<file path="config.mk">
export PLATFORM = ihp-sg13g2
export DESIGN_NAME = mvau_inp_buffer
export DESIGN_NICKNAME = d
export VERILOG_FILES = /design/src/rtl/mvau_inp_buffer.sv
export SDC_FILE = /design/constraint.sdc
export NUM_CORES = 1
export LEC_CHECK = 0
export ABC_AREA = 1
export BUFFER_PORTS_ARGS = -buffer_cell sg13g2_buf_4
export CAP_MARGIN = 20
export CORE_MARGIN = 24
export CORE_UTILIZATION = 58
export CTS_CLUSTER_DIAMETER = 60
export CTS_CLUSTER_SIZE = 6
export DETAILED_ROUTE_END_ITERATION = 6
export GPL_TIMING_DRIVEN = 0
export PLACE_DENSITY_LB_ADDON = 0.2
export SETUP_SLACK_MARGIN = 0.05
export SLEW_MARGIN = 25
export SYNTH_ARGS = -nofsm -noshare
export SYNTH_HDL_FRONTEND = slang
export SYNTH_SLANG_ARGS = --single-unit
</file>
<file path="constraint.sdc">
create_clock -name clk -period 0.8 [get_ports clk]
set_input_delay 0.08 -clock clk [delete_from_list [all_inputs] [get_ports clk]]
set_output_delay 0.08 -clock clk [all_outputs]
set_load 0.01 [all_outputs]
</file>
<file path="src/rtl/mvau_inp_buffer.sv">
// Input activation buffer for mvau_stream: captures one SF-word vector and replays it NF times.
// Define MVAU_INP_BUF_PINGPONG_EN for two banks; the default build uses a single bank.
module mvau_inp_buffer #(
  parameter int SIMD    = 2,
  parameter int TSrcI   = 4,
  parameter int MatrixW = 8,
  parameter int MatrixH = 4,
  parameter int PE      = 2
) (
  input  logic                  clk,
  input  logic                  rst,
  input  logic                  in_v,
  output logic                  in_rdy,
  input  logic [SIMD*TSrcI-1:0] in_act,
  output logic                  out_v,
  input  logic                  out_rdy,
  output logic [SIMD*TSrcI-1:0] out_act,
  output logic                  out_first,
  output logic                  out_last
);

  localparam int DW  = SIMD * TSrcI;
  localparam int SF  = MatrixW / SIMD;
  localparam int NF  = MatrixH / PE;
  localparam int SFW = (SF > 1) ? $clog2(SF) : 1;
  localparam int NFW = (NF > 1) ? $clog2(NF) : 1;
`ifdef MVAU_INP_BUF_PINGPONG_EN
  localparam int NB = 2;
`else
  localparam int NB = 1;
`endif
  localparam logic [SFW-1:0] SF_LAST = SFW'(SF - 1);
  localparam logic [NFW-1:0] NF_LAST = NFW'(NF - 1);

  logic [DW-1:0]  mem_q [NB][SF];
  logic [NB-1:0]  full_q, full_d;
  logic           wrBank_q, wrBank_d;
  logic [SFW-1:0] wrAddr_q, wrAddr_d;
  logic           rdBank_q, rdBank_d;
  logic [SFW-1:0] rdSf_q, rdSf_d;
  logic [NFW-1:0] rdNf_q, rdNf_d;
  logic           outV_q, outV_d;
  logic [DW-1:0]  outAct_q, outAct_d;
  logic           outFirst_q, outFirst_d;
  logic           outLast_q, outLast_d;

  logic wrFire, wrDone, load, rdDone;

  assign in_rdy    = !full_q[wrBank_q];
  assign wrFire    = in_v && in_rdy;
  assign wrDone    = wrFire && (wrAddr_q == SF_LAST);
  assign load      = full_q[rdBank_q] && (!outV_q || out_rdy);
  assign rdDone    = load && (rdSf_q == SF_LAST) && (rdNf_q == NF_LAST);

  assign out_v     = outV_q;
  assign out_act   = outAct_q;
  assign out_first = outFirst_q;
  assign out_last  = outLast_q;

  // Set and clear of the full flags never hit the same bank, so both apply in one cycle.
  always_comb begin
    full_d     = full_q;
    wrAddr_d   = wrAddr_q;
    wrBank_d   = (NB == 2) ? (wrBank_q ^ wrDone) : 1'b0;
    rdBank_d   = (NB == 2) ? (rdBank_q ^ rdDone) : 1'b0;
    rdSf_d     = rdSf_q;
    rdNf_d     = rdNf_q;
    outV_d     = outV_q;
    outAct_d   = outAct_q;
    outFirst_d = outFirst_q;
    outLast_d  = outLast_q;

    if (wrFire) begin
      wrAddr_d = wrDone ? '0 : wrAddr_q + SFW'(1);
    end
    if (wrDone) begin
      full_d[wrBank_q] = 1'b1;
    end

    if (load) begin
      outV_d     = 1'b1;
      outAct_d   = mem_q[rdBank_q][rdSf_q];
      outFirst_d = (rdSf_q == '0);
      outLast_d  = (rdSf_q == SF_LAST);
      if (rdSf_q == SF_LAST) begin
        rdSf_d = '0;
        rdNf_d = (rdNf_q == NF_LAST) ? '0 : rdNf_q + NFW'(1);
      end else begin
        rdSf_d = rdSf_q + SFW'(1);
      end
    end else if (out_rdy) begin
      outV_d = 1'b0;
    end

    if (rdDone) begin
      full_d[rdBank_q] = 1'b0;
    end
  end

  always_ff @(posedge clk or posedge rst) begin
    if (rst) begin
      full_q     <= '0;
      wrBank_q   <= 1'b0;
      wrAddr_q   <= '0;
      rdBank_q   <= 1'b0;
      rdSf_q     <= '0;
      rdNf_q     <= '0;
      outV_q     <= 1'b0;
      outAct_q   <= '0;
      outFirst_q <= 1'b0;
      outLast_q  <= 1'b0;
    end else begin
      full_q     <= full_d;
      wrBank_q   <= wrBank_d;
      wrAddr_q   <= wrAddr_d;
      rdBank_q   <= rdBank_d;
      rdSf_q     <= rdSf_d;
      rdNf_q     <= rdNf_d;
      outV_q     <= outV_d;
      outAct_q   <= outAct_d;
      outFirst_q <= outFirst_d;
      outLast_q  <= outLast_d;
    end
  end

  // Vector storage needs no reset: the full flags decide what is valid.
  always_ff @(posedge clk) begin
    if (wrFire) begin
      mem_q[wrBank_q][wrAddr_q] <= in_act;
    end
  end

endmodule

</file>
# Word-level counts from Yosys, hierarchy flattened

Memories as Yosys holds them, arrays and structs flattened.
Index checks and enable logic that the tools add are counted.

Bits in registers: 17
Memory bits (writable): 32
Input bits: 12
Output and inout port bits: 12
Memories: 1

Memories:

| memory | depth | width | rd ports | clocked after memory_dff | write ports | line | RTL |
|---|---|---|---|---|---|---|---|
| mem_q  | 1     | 32    | 1        | 0                        | 1           | 35   | `logic [DW-1:0] mem_q [NB][SF];` |

Add/subtract/negate cells: 3
Magnitude comparators: 3
Equal/unequal tests: 2
Muxes and demuxes: 14
Bitwise operators: 2
Reductions and logical operators: 13

Operator list:

| kind                                                     | count |
|---|---|
| two-way mux 32 bit                                       | 1 |
| two-way mux 8 bit                                        | 3 |
| binary-select mux 8 bit (select 2 bit)                   | 1 |
| demux 8 bit (select 2 bit)                               | 1 |
| greater-or-equal comparator 3 bit, second input constant | 2 |
| logical AND 1 bit                                        | 6 |
| two-way mux 1 bit                                        | 6 |
| inverter 2 -> 3 bit                                      | 2 |
| adder 2 x 1 -> 2 bit, second input constant              | 2 |
| == test 2 bit, second input constant                     | 2 |
| two-way mux 2 bit                                        | 2 |
| nonzero test 2 bit                                       | 2 |
| < comparator 3 x 1 -> 1 bit, second input constant       | 1 |
| zero test 1 bit                                          | 2 |
| zero test 2 bit                                          | 1 |
| AND reduction 2 bit                                      | 1 |
| adder 1 bit, second input constant                       | 1 |
| logical OR 1 bit                                         | 1 |

# Longest topological paths before layout

Gate-level depths: netlist (run 1).

Depth in word-level cells: 6
Depth in mapped cells: 7
Gate-level depth less buffers: 6

# Worst setup path before layout (run 1)

OpenSTA, ideal clock, no wires.

Kind: register to register
Start point: register full_q
End point: register outAct_q[6] (netlist: out_act[6])
Setup time: 0.119 ns
Arrival time: 0.635 ns
Path slack: 0.046 ns
Cell stages (with the launch flop): 7
Buffers on the path: 1
Cell sequence: dfrbpq_1 inv_1 a21oi_1 buf_2 nand2_1 nor2_1 nor2_1

Word-level cells in the longest chain between the ends: 1

RTL lines:

| what                   | line | RTL |
|---|---|---|
| from (decl)            | 36   | `logic [NB-1:0] full_q, full_d;` |
| from (signal assigned) | 113  | `full_q <= full_d;` |
| logical AND 1 bit      | 52   | `assign load = full_q[rdBank_q] && (!outV_q \|\| out_rdy);` |
| to (signal assigned)   | 120  | `outAct_q <= outAct_d;` |
| to (decl)              | 43   | `logic [DW-1:0] outAct_q, outAct_d;` |

Every way passes these cells.
A chain may end at the register's enable or synchronous reset.

# Worst setup path in the final report (run 1)

Start point: register full_q
End point: memory mem_q[0][3] in the netlist's numbering

Word-level cells in the longest chain between the ends: 4

RTL lines:

| what                                     | line | RTL |
|---|---|---|
| zero test 1 bit                          | 49   | `assign in_rdy = !full_q[wrBank_q];` |
| logical AND 1 bit                        | 50   | `assign wrFire = in_v && in_rdy;` |
| two-way mux 1 bit                        | 128  | `if (wrFire) begin` |
| two-way mux 32 bit (not written as such) | 129  | `mem_q[wrBank_q][wrAddr_q] <= in_act;` |
| to (decl)                                | 35   |  |

Every way passes these cells.

==> results of run 1 <==
[worst min path at each step]
stage	start	endpoint	slack (ns)	cells after the start
finish	in_act[6]	mem_q[0][22]$_DFFE_PP_	0.07	3
global route	in_act[6]	mem_q[0][22]$_DFFE_PP_	0.06	3
CTS	in_act[6]	mem_q[0][22]$_DFFE_PP_	0.07	3
detailed placement	rdNf_q$_DFFE_PP0P_	rdNf_q$_DFFE_PP0P_	0.27	1
global placement	rdNf_q$_DFFE_PP0P_	rdNf_q$_DFFE_PP0P_	0.27	1
floorplan	out_rdy	out_v$_DFFE_PP0P_	0.22	3
[cells in the mapped netlist]
cell type / n / area share
dfrbpq_1: 49 / 0.58
xnor2_1: 3 / 0.011
nand2_1: 48 / 0.085
a21oi_1: 4 / 0.0088
o21ai_1: 36 / 0.079
inv_1: 18 / 0.024
nand2b_1: 6 / 0.013
nor2_1: 17 / 0.030
buf_4: 4 / 0.014
tiehi: 1 / 0.0018
inv_2: 1 / 0.0018
nor2b_2: 1 / 0.0031
buf_8: 2 / 0.011
buf_2: 6 / 0.013
nand3_1: 30 / 0.066
buf_16: 2 / 0.022
nor2_2: 1 / 0.0026
nor2b_1: 13 / 0.029
[final cells by class]
type,instances,area [sq um]
fillers,196,907
plain buffers,14,363
clock inverters,7,38.1
clock buffers,9,131
repair buffers,62,1050
flip-flops and latches,49,2410
inverters,19,109
tie cells,32,232
multi-input cells,159,1430
[metrics by stage]
stage          setup TNS [ns]  power, mW  setup WS (ns)
2_1_floorplan               0       6.84         0.0568
5_1_grt                 -9.07       11.0         -0.277
3_5_place_dp            -9.86       7.84         -0.285
6_report                -5.93       10.6         -0.198
3_3_place_gp            -1.05       7.63        -0.0920
4_1_cts                 -3.01       9.99         -0.113
[flip-flops by register name, indices dropped and copies added (netlist names)]
signal / cells
out_last: 1
out_v: 1
rdNf_q: 1
full_q: 1
rdSf_q: 2
mem_q: 32
out_first: 1
out_act: 8
wrAddr_q: 2
[critical path, delay by kind of cell, from the launching register on]
kind	cells	cell delay (ns)
buffers and inverters	3	0.28
and+or+nand+nor	2	0.27
DFF	1	0.20
AOI/OAI and AO/OA	1	0.11
[power breakdown]
| group | internal [mW] | switching (mW) | total, mW |
|---|---|---|---|
| combinational | 2.26 | 1.90 | 4.16 |
| sequential | 4.88 | 0.468 | 5.35 |
| clock | 0.443 | 0.617 | 1.06 |
[per-layer routing]
layer,share of wire,global-route usage,vias up
Metal1,-,-,1005
Metal2,0.51,0.196,939
Metal3,0.37,0.101,142
Metal4,0.11,0.00892,6
Metal5,0.0045,0,-
[timing repair]
item	in CTS	in global routing
gates cloned	0	0
gates resized for setup	78	15
pin swaps	19	10
endpoints found under the setup margin	47	57
setup buffers	25	3
[kinds of logic (layout without fill, tap and decap cells)]
group,after synthesis,in the layout
AO/OA/AOI/OAI,40,40
XOR/XNOR,3,3
buffers and inverters,33,111
flip-flops,49,49
other,1,32
AND/OR/NAND/NOR,116,116
==> results.sh, run 1 <==
export IMPL_outcome="finished, violations left"
export IMPL_violations="negative setup slack"
export IMPL_numCtsBuffers=9
export IMPL_end_kind="flip-flop"
export IMPL_critPathCapture="mem_q[0][3]$_DFFE_PP_"
export IMPL_cap_violations=0
export IMPL_clk_pin_slew_ns=0.05
export IMPL_initial_core_util=0.616
export IMPL_synth_comb_area_leader="simple AND/OR/NAND/NOR gates"
export IMPL_clock_latency_ns=0.24
export IMPL_grt_pass1_vias=1989
export IMPL_crit_required_ns=0.90
export IMPL_n_tap_cell=0
export IMPL_ys_warn_count=1
export IMPL_synth_xor_area_frac=0.0106
export IMPL_max_clock_path_buffers=2
export IMPL_drv_slew=0
export IMPL_cts_sinks=49
export IMPL_cpMaxStageDelayCell="dfrbpq_2"
export IMPL_utilization=0.864
export IMPL_fmax_mhz=1000
export IMPL_die_w_um=132
export IMPL_crit_chain="nor2b_2 -> nand3_1 -> buf_8 -> buf_16 -> buf_16 -> o21ai_1"
export IMPL_power_density_mw_per_mm2=1830
export IMPL_coreArea_sq_mm=0.00667
export IMPL_startpoint="full_q$_DFFE_PP0P_"
export IMPL_hpwl_um=5610
export IMPL_syn_to_final_growth_pct=40.2
export IMPL_wl_um=10500
export IMPL_slew_limit_headroom=0.895
export IMPL_wl_metal3_um=3940
export IMPL_avgSynthCellArea_sq_um=17.0
export IMPL_wl_metal4_um=1200
export IMPL_grt_overflow_total=0
export IMPL_drcViolationCount=0
export IMPL_reg2reg_depth=6
export IMPL_r2r_end="mem_q[0][3]$_DFFE_PP_"
export IMPL_ys_ff_latch=49
export IMPL_root_buffer="buf_4"
export IMPL_worst_slack_ns=-0.198
export IMPL_seq_area_frac_synth=0.584
export IMPL_postCtsHoldBufs=0
export IMPL_cts_max_level=3
export IMPL_worst_pin_slew_ns=0.264
export IMPL_netlist_area_sq_mm=0.00411
export IMPL_whs_ns=0.0684
export IMPL_synth_mux_area_frac=0
export IMPL_crit_type="reg2reg"
export IMPL_grt_antenna_before_repair=0
export IMPL_grt_pass1_wl_um=14000
export IMPL_r2r_start="full_q$_DFFE_PP0P_"
export IMPL_fin_crit_sh=1.25
export IMPL_final_common_cell="dfrbpq_1"
export IMPL_pin_count=24
export IMPL_p_leak_nw=118
export IMPL_grt_use_total=0.0733
export IMPL_dpl_instance_area_sq_mm=0.00475
export IMPL_fin_crit_ns=0.998
export IMPL_die_y_um=132
export IMPL_ys_types=18
export IMPL_final_cell_mix="45 x dfrbpq_1, 39 x nand2_1, 36 x o21ai_1, 35 x buf_4, 32 x tiehi"
export IMPL_setup_violations=48
export IMPL_antenna_left=0
export IMPL_final_cells=351
export IMPL_firstDrtPassIters=4
export IMPL_via_per_inst=5.96
export IMPL_crit_fanout=8
export IMPL_fin_skew_ns=0.0118
export IMPL_via_count=2092
export IMPL_syn_inst=242
export IMPL_diodes=0
export IMPL_finalHoldViolCount=0
export IMPL_portBuffers=23
export IMPL_wl_metal2_um=5360
export IMPL_post_route_cells_drive_above_1_share=0.299
export IMPL_cp_slowest_stage_delay_ns=0.20
export IMPL_fanout_violations=0
export IMPL_drt_iter0_markers=201
export IMPL_dieArea_sq_mm=0.0175
export IMPL_row_count=21
export IMPL_gp_congestion=0.488
export IMPL_cts_tree="built"
export IMPL_start_kind="flip-flop"
export IMPL_min_path_type="in2reg"
export IMPL_dp_cells=307
export IMPL_fin_area_sq_mm=0.00576
export IMPL_crit_top_cell="buf_16"
export IMPL_routedWlPerCell_um=30.0
export IMPL_nNetsFinal=358
export IMPL_cp_arrival_ns=1.09
export IMPL_r2r_setup_slack_ns=-0.20
export IMPL_grt_max_degree=9
export IMPL_rsz0062_at_grt="true"
export IMPL_ir_drop_mv=17.9
export IMPL_synth_compound_area_frac=0.0883
export IMPL_synth_simple_area_share=0.229
Note: power is estimated with default switching activity, not from simulation.
==> run 2, diff against run 1 <==
--- a/config.mk
+++ b/config.mk
@@ -16,6 +16,7 @@
 export GPL_TIMING_DRIVEN = 0
 export PLACE_DENSITY_LB_ADDON = 0.2
 export SETUP_SLACK_MARGIN = 0.05
+export SKIP_LAST_GASP = 1
 export SLEW_MARGIN = 25
 export SYNTH_ARGS = -nofsm -noshare
 export SYNTH_HDL_FRONTEND = slang
==> run 2 against run 1 <==
Effect of this change:
- the flow still finishes with violations (negative setup slack)
- cell area is 0.28% lower
- clock-buffer cell count stayed put
- first-iteration DRC count is 32% lower
- via count is 6.7% lower
==> results.sh, run 2 (synthesized netlist as in run 1, its figures left out) <==
export IMPL_outcome="finished, violations left"
export IMPL_violations="negative setup slack"
export IMPL_wl_um=9050
export IMPL_fin_skew_ns=0.0101
export IMPL_cts_sinks=49
export IMPL_largest_register="mem_q"
export IMPL_grt_pass1_wl_um=13600
export IMPL_cp_arrival_ns=1.06
export IMPL_cap_violations=0
export IMPL_crit_fanout=8
export IMPL_cp_slowest_stage_delay_ns=0.19
export IMPL_p_leak_nw=119
export IMPL_die_w_um=132
export IMPL_grt_use_total=0.0709
export IMPL_startpoint="full_q$_DFFE_PP0P_"
export IMPL_drcViolationCount=0
export IMPL_n_tap_cell=0
export IMPL_grt_antenna_before_repair=0
export IMPL_final_cell_mix="45 x dfrbpq_1, 40 x nand2_1, 36 x o21ai_1, 36 x buf_4, 32 x tiehi"
export IMPL_grt_overflow_total=0
export IMPL_cpLargestDelayFamily="buffers and inverters"
export IMPL_ir_drop_mv=24.6
export IMPL_fin_crit_sh=1.20
export IMPL_dieArea_sq_mm=0.0175
export IMPL_nNetsFinal=356
export IMPL_gp_congestion=0.488
export IMPL_worst_pin_slew_ns=0.246
export IMPL_row_count=21
export IMPL_cts_max_level=3
export IMPL_pin_count=24
export IMPL_crit_type="reg2reg"
export IMPL_final_common_cell="dfrbpq_1"
export IMPL_fin_crit_ns=0.961
export IMPL_setup_violations=47
export IMPL_cpMaxStageDelayCell="dfrbpq_2"
export IMPL_finalHoldViolCount=0
export IMPL_power_mw=10.2
export IMPL_numCtsBuffers=9
export IMPL_start_kind="flip-flop"
export IMPL_clk_pin_slew_ns=0.05
export IMPL_largest_register_ffs=32
export IMPL_fmax_mhz=1040
export IMPL_coreArea_sq_mm=0.00667
export IMPL_whs_ns=0.0708
export IMPL_post_route_cells_drive_above_1_share=0.284
export IMPL_rsz0062_at_grt="true"
export IMPL_power_density_mw_per_mm2=1780
export IMPL_crit_chain="nor2b_2 -> buf_1 -> nand3_1 -> buf_4 -> buf_8 -> buf_16 -> o21ai_1"
export IMPL_postCtsHoldBufs=0
export IMPL_critPathBufInv=4
export IMPL_min_path_type="in2reg"
export IMPL_min_delay_start="in_act[6]"
export IMPL_slew_limit_headroom=0.902
export IMPL_root_buffer="buf_4"
export IMPL_diodes=0
export IMPL_initial_core_util=0.616
export IMPL_die_y_um=132
export IMPL_fanout_violations=0
export IMPL_r2r_start="full_q$_DFFE_PP0P_"
export IMPL_syn_to_final_growth_pct=39.8
export IMPL_crit_required_ns=0.89
export IMPL_routedWlPerCell_um=25.9
export IMPL_clock_latency_ns=0.24
export IMPL_grt_max_degree=9
export IMPL_fill_cells=195
export IMPL_drt_iter0_markers=137
export IMPL_grt_pass1_vias=1986
export IMPL_hpwl_um=5610
export IMPL_via_count=1951
export IMPL_drv_slew=0
export IMPL_max_clock_path_buffers=2
export IMPL_r2r_setup_slack_ns=-0.16
export IMPL_antenna_left=0
export IMPL_portBuffers=23
export IMPL_worst_slack_ns=-0.161
export IMPL_firstDrtPassIters=4
export IMPL_cts_tree="built"
export IMPL_via_per_inst=5.59
export IMPL_end_kind="flip-flop"
run 2: repair_timing:
item / 4_1_cts / 5_1_grt
endpoints found under the hold margin: 0 / 0
resized for setup: 76 / 12
setup buffers: 25 / 1
endpoints found under the setup margin: 47 / 57
pin swaps: 19 / 8
run 2: metal layers:
layer / up-vias / track usage / routed length [um]
Metal5: - / 0 / 0
Metal4: 0 / 0.00603 / 568
Metal3: 89 / 0.0988 / 3560
Metal2: 866 / 0.190 / 4920
Metal1: 996 / - / -
run 2: path summary, 6_finish.rpt:
path                                           to  cells past startpoint
setup / recovery           mem_q[0][14]$_DFFE_PP_                      7
hold / removal             mem_q[0][22]$_DFFE_PP_                      3
setup reg to reg           mem_q[0][14]$_DFFE_PP_                      7
hold reg to reg                rdNf_q$_DFFE_PP0P_                      1
max in group asynchronous  out_act[7]$_DFFE_PP0P_                      4
min in group asynchronous   rdSf_q[0]$_DFFE_PP0P_                      2
run 2: area by class of cell:
| class | instances | area, sq um | area share |
|---|---|---|---|
| inverter | 19 | 114 | 0.0199 |
| tie | 32 | 232 | 0.0404 |
| buffer | 14 | 348 | 0.0606 |
| multi-input combinational | 159 | 1420 | 0.246 |
| clock inverter | 7 | 38.1 | 0.00663 |
| timing repair buffer | 60 | 1060 | 0.184 |
| sequential | 49 | 2410 | 0.419 |
| clock buffer | 9 | 131 | 0.0227 |
run 2: tightest hold or removal path, cell delays in order:
cell and delay, ns:
buf_4 0.06, inv_1 0.07, o21ai_1 0.07
run 2: where the power goes:
group | switching (mW) | internal [mW] | total, mW
logic | 1.72 | 2.19 | 3.91
registers | 0.432 | 4.89 | 5.32
clock network | 0.567 | 0.441 | 1.01
run 2: through the flow:
stage	cells	util	cell area, sq um	worst slack [ns]	TNS (ns)
after CTS	348	0.849	5660	-0.113	-3.02
after global placement	296	0.700	4670	-0.0920	-1.05
final	349	0.861	5740	-0.161	-4.37
after detailed placement	307	0.712	4750	-0.285	-9.86
after global routing	349	0.861	5740	-0.204	-6.73
after floorplan	273	-	4340	0.0568	0
==> run 3, diff against run 2 <==
--- a/config.mk
+++ b/config.mk
@@ -6,7 +6,7 @@
 export NUM_CORES = 1
 export LEC_CHECK = 0
 export ABC_AREA = 1
-export BUFFER_PORTS_ARGS = -buffer_cell sg13g2_buf_4
+export BUFFER_PORTS_ARGS = -buffer_cell sg13g2_buf_2
 export CAP_MARGIN = 20
 export CORE_MARGIN = 24
 export CORE_UTILIZATION = 58
==> run 3 against run 2 <==
Effect of this change:
- the flow still finishes with violations (negative setup slack)
- sequential cell count unchanged
- cell area is 3.3% lower
- critical path depth is 1 lower
- critical path type unchanged
- critical endpoint is now mem_q[0][17]$_DFFE_PP_
- largest power group unchanged
- highest routed layer is now Metal5
==> results.sh, run 3 (synthesized netlist as in run 1, its figures left out) <==
export IMPL_outcome="finished, violations left"
export IMPL_violations="negative setup slack"
export IMPL_fin_crit_sh=1.23
export IMPL_wl_metal3_um=3380
export IMPL_initial_core_util=0.616
export IMPL_nNetsFinal=351
export IMPL_setup_tns_ns=-5.41
export IMPL_grt_pass1_vias=1862
export IMPL_wl_um=8160
export IMPL_largest_register="mem_q"
export IMPL_numCtsBuffers=9
export IMPL_crit_type="reg2reg"
export IMPL_min_path_type="in2reg"
export IMPL_worst_slack_ns=-0.187
export IMPL_cts_max_level=3
export IMPL_p_leak_nw=119
export IMPL_syn_to_final_growth_pct=35.2
export IMPL_row_count=21
export IMPL_end_kind="flip-flop"
export IMPL_coreArea_sq_mm=0.00667
export IMPL_drt_iter0_markers=88
export IMPL_gp_congestion=0.488
export IMPL_top_layer="Metal5"
export IMPL_setup_violations=48
export IMPL_root_buffer="buf_4"
export IMPL_final_cell_mix="47 x dfrbpq_1, 43 x nand2_1, 36 x o21ai_1, 32 x tiehi"
export IMPL_firstDrtPassIters=4
export IMPL_rsz0062_at_grt="true"
export IMPL_ir_drop_mv=13.7
export IMPL_n_tap_cell=0
export IMPL_crit_fanout=8
export IMPL_fanout_violations=0
export IMPL_portBuffers=23
export IMPL_cts_tree="built"
export IMPL_antenna_left=0
export IMPL_clk_pin_slew_ns=0.05
export IMPL_grt_overflow_total=0
export IMPL_pin_count=24
export IMPL_fin_skew_ns=0.00719
export IMPL_hpwl_um=5500
export IMPL_largest_register_ffs=32
export IMPL_grt_pass1_wl_um=12600
export IMPL_dpl_instance_area_sq_mm=0.00462
export IMPL_power_density_mw_per_mm2=1780
export IMPL_fill_cells=241
export IMPL_final_common_cell="dfrbpq_1"
export IMPL_crit_required_ns=0.90
export IMPL_dieArea_sq_mm=0.0175
export IMPL_drv_slew=0
export IMPL_start_kind="flip-flop"
export IMPL_worst_pin_slew_ns=0.244
export IMPL_wl_metal4_um=270
export IMPL_wl_metal2_um=4490
export IMPL_diodes=0
export IMPL_routedWlPerCell_um=23.7
export IMPL_post_route_cells_drive_above_1_share=0.273
export IMPL_cts_sinks=49
export IMPL_cap_violations=0
export IMPL_grt_max_degree=9
export IMPL_die_w_um=132
export IMPL_fmax_mhz=1010
export IMPL_grt_use_total=0.0653
export IMPL_max_clock_path_buffers=2
export IMPL_clock_latency_ns=0.23
export IMPL_grt_antenna_before_repair=0
export IMPL_drcViolationCount=0
export IMPL_finalHoldViolCount=0
export IMPL_via_per_inst=5.43
export IMPL_cp_arrival_ns=1.09
export IMPL_slew_limit_headroom=0.903
export IMPL_fin_crit_ns=0.987
export IMPL_die_y_um=132
export IMPL_via_count=1867
export IMPL_fin_area_sq_mm=0.00556
-- run 3: where the power goes --
group          switching [mW]  internal, mW
sequential              0.373          4.88
clock                   0.555         0.441
combinational            1.65          2.01
-- run 3: layout make-up --
type	count	area, sq um	area share
Multi-Input combinational cell	159	1410	0.254
Clock buffer	9	131	0.0235
Tie cell	32	232	0.0418
Timing Repair Buffer	55	894	0.161
Buffer	14	337	0.0607
Inverter	19	107	0.0193
Clock inverter	7	38.1	0.00686
Sequential cell	49	2400	0.433
-- run 3: metal layers --
layer,vias up,global-route usage
Metal1,988,-
Metal2,823,0.170
Metal3,54,0.0994
Metal4,2,0
Metal5,-,0
-- run 3: worst paths after layout --
kind	from	to	slack (ns)	depth (start not counted)
worst max-delay path	full_q$_DFFE_PP0P_	mem_q[0][17]$_DFFE_PP_	-0.19	6
min in group asynchronous	rst	rdSf_q[0]$_DFFE_PP0P_	0.14	2
worst min register to register	mem_q[0][2]$_DFFE_PP_	mem_q[0][2]$_DFFE_PP_	0.29	2
worst max register to register	full_q$_DFFE_PP0P_	mem_q[0][17]$_DFFE_PP_	-0.19	6
max in group asynchronous	rst	out_act[7]$_DFFE_PP0P_	0.16	4
worst min-delay path	in_act[0]	mem_q[0][24]$_DFFE_PP_	0.07	3
-- run 3: worst max-delay path: stages (launching register included) --
cell and delay (ns):
dfrbpq_2 0.19, nor2b_2 0.11, nand3_1 0.19, buf_8 0.13
buf_16 0.07, buf_16 0.07, o21ai_1 0.09
-- run 3: what timing repair did --
item | in CTS | in global routing
setup buffers | 20 | 1
endpoints found under the hold margin | 0 | 0
hold buffers | 0 | 0
gates resized for setup | 69 | 11
endpoints found under the setup margin | 47 | 57
pin swaps | 15 | 10
-- run 3: per-stage QoR --
step | setup slack [ns] | utilization | hold WS [ns] | instances | power (mW)
after floorplan | 0.0568 | - | 0.219 | 273 | 6.84
after global placement | -0.0832 | 0.682 | 0.269 | 296 | 7.49
after detailed placement | -0.326 | 0.694 | 0.279 | 307 | 7.66
after CTS | -0.156 | 0.826 | 0.0647 | 343 | 9.75
after global routing | -0.227 | 0.833 | 0.0620 | 344 | 10.4
final | -0.187 | 0.833 | 0.0710 | 344 | 9.90
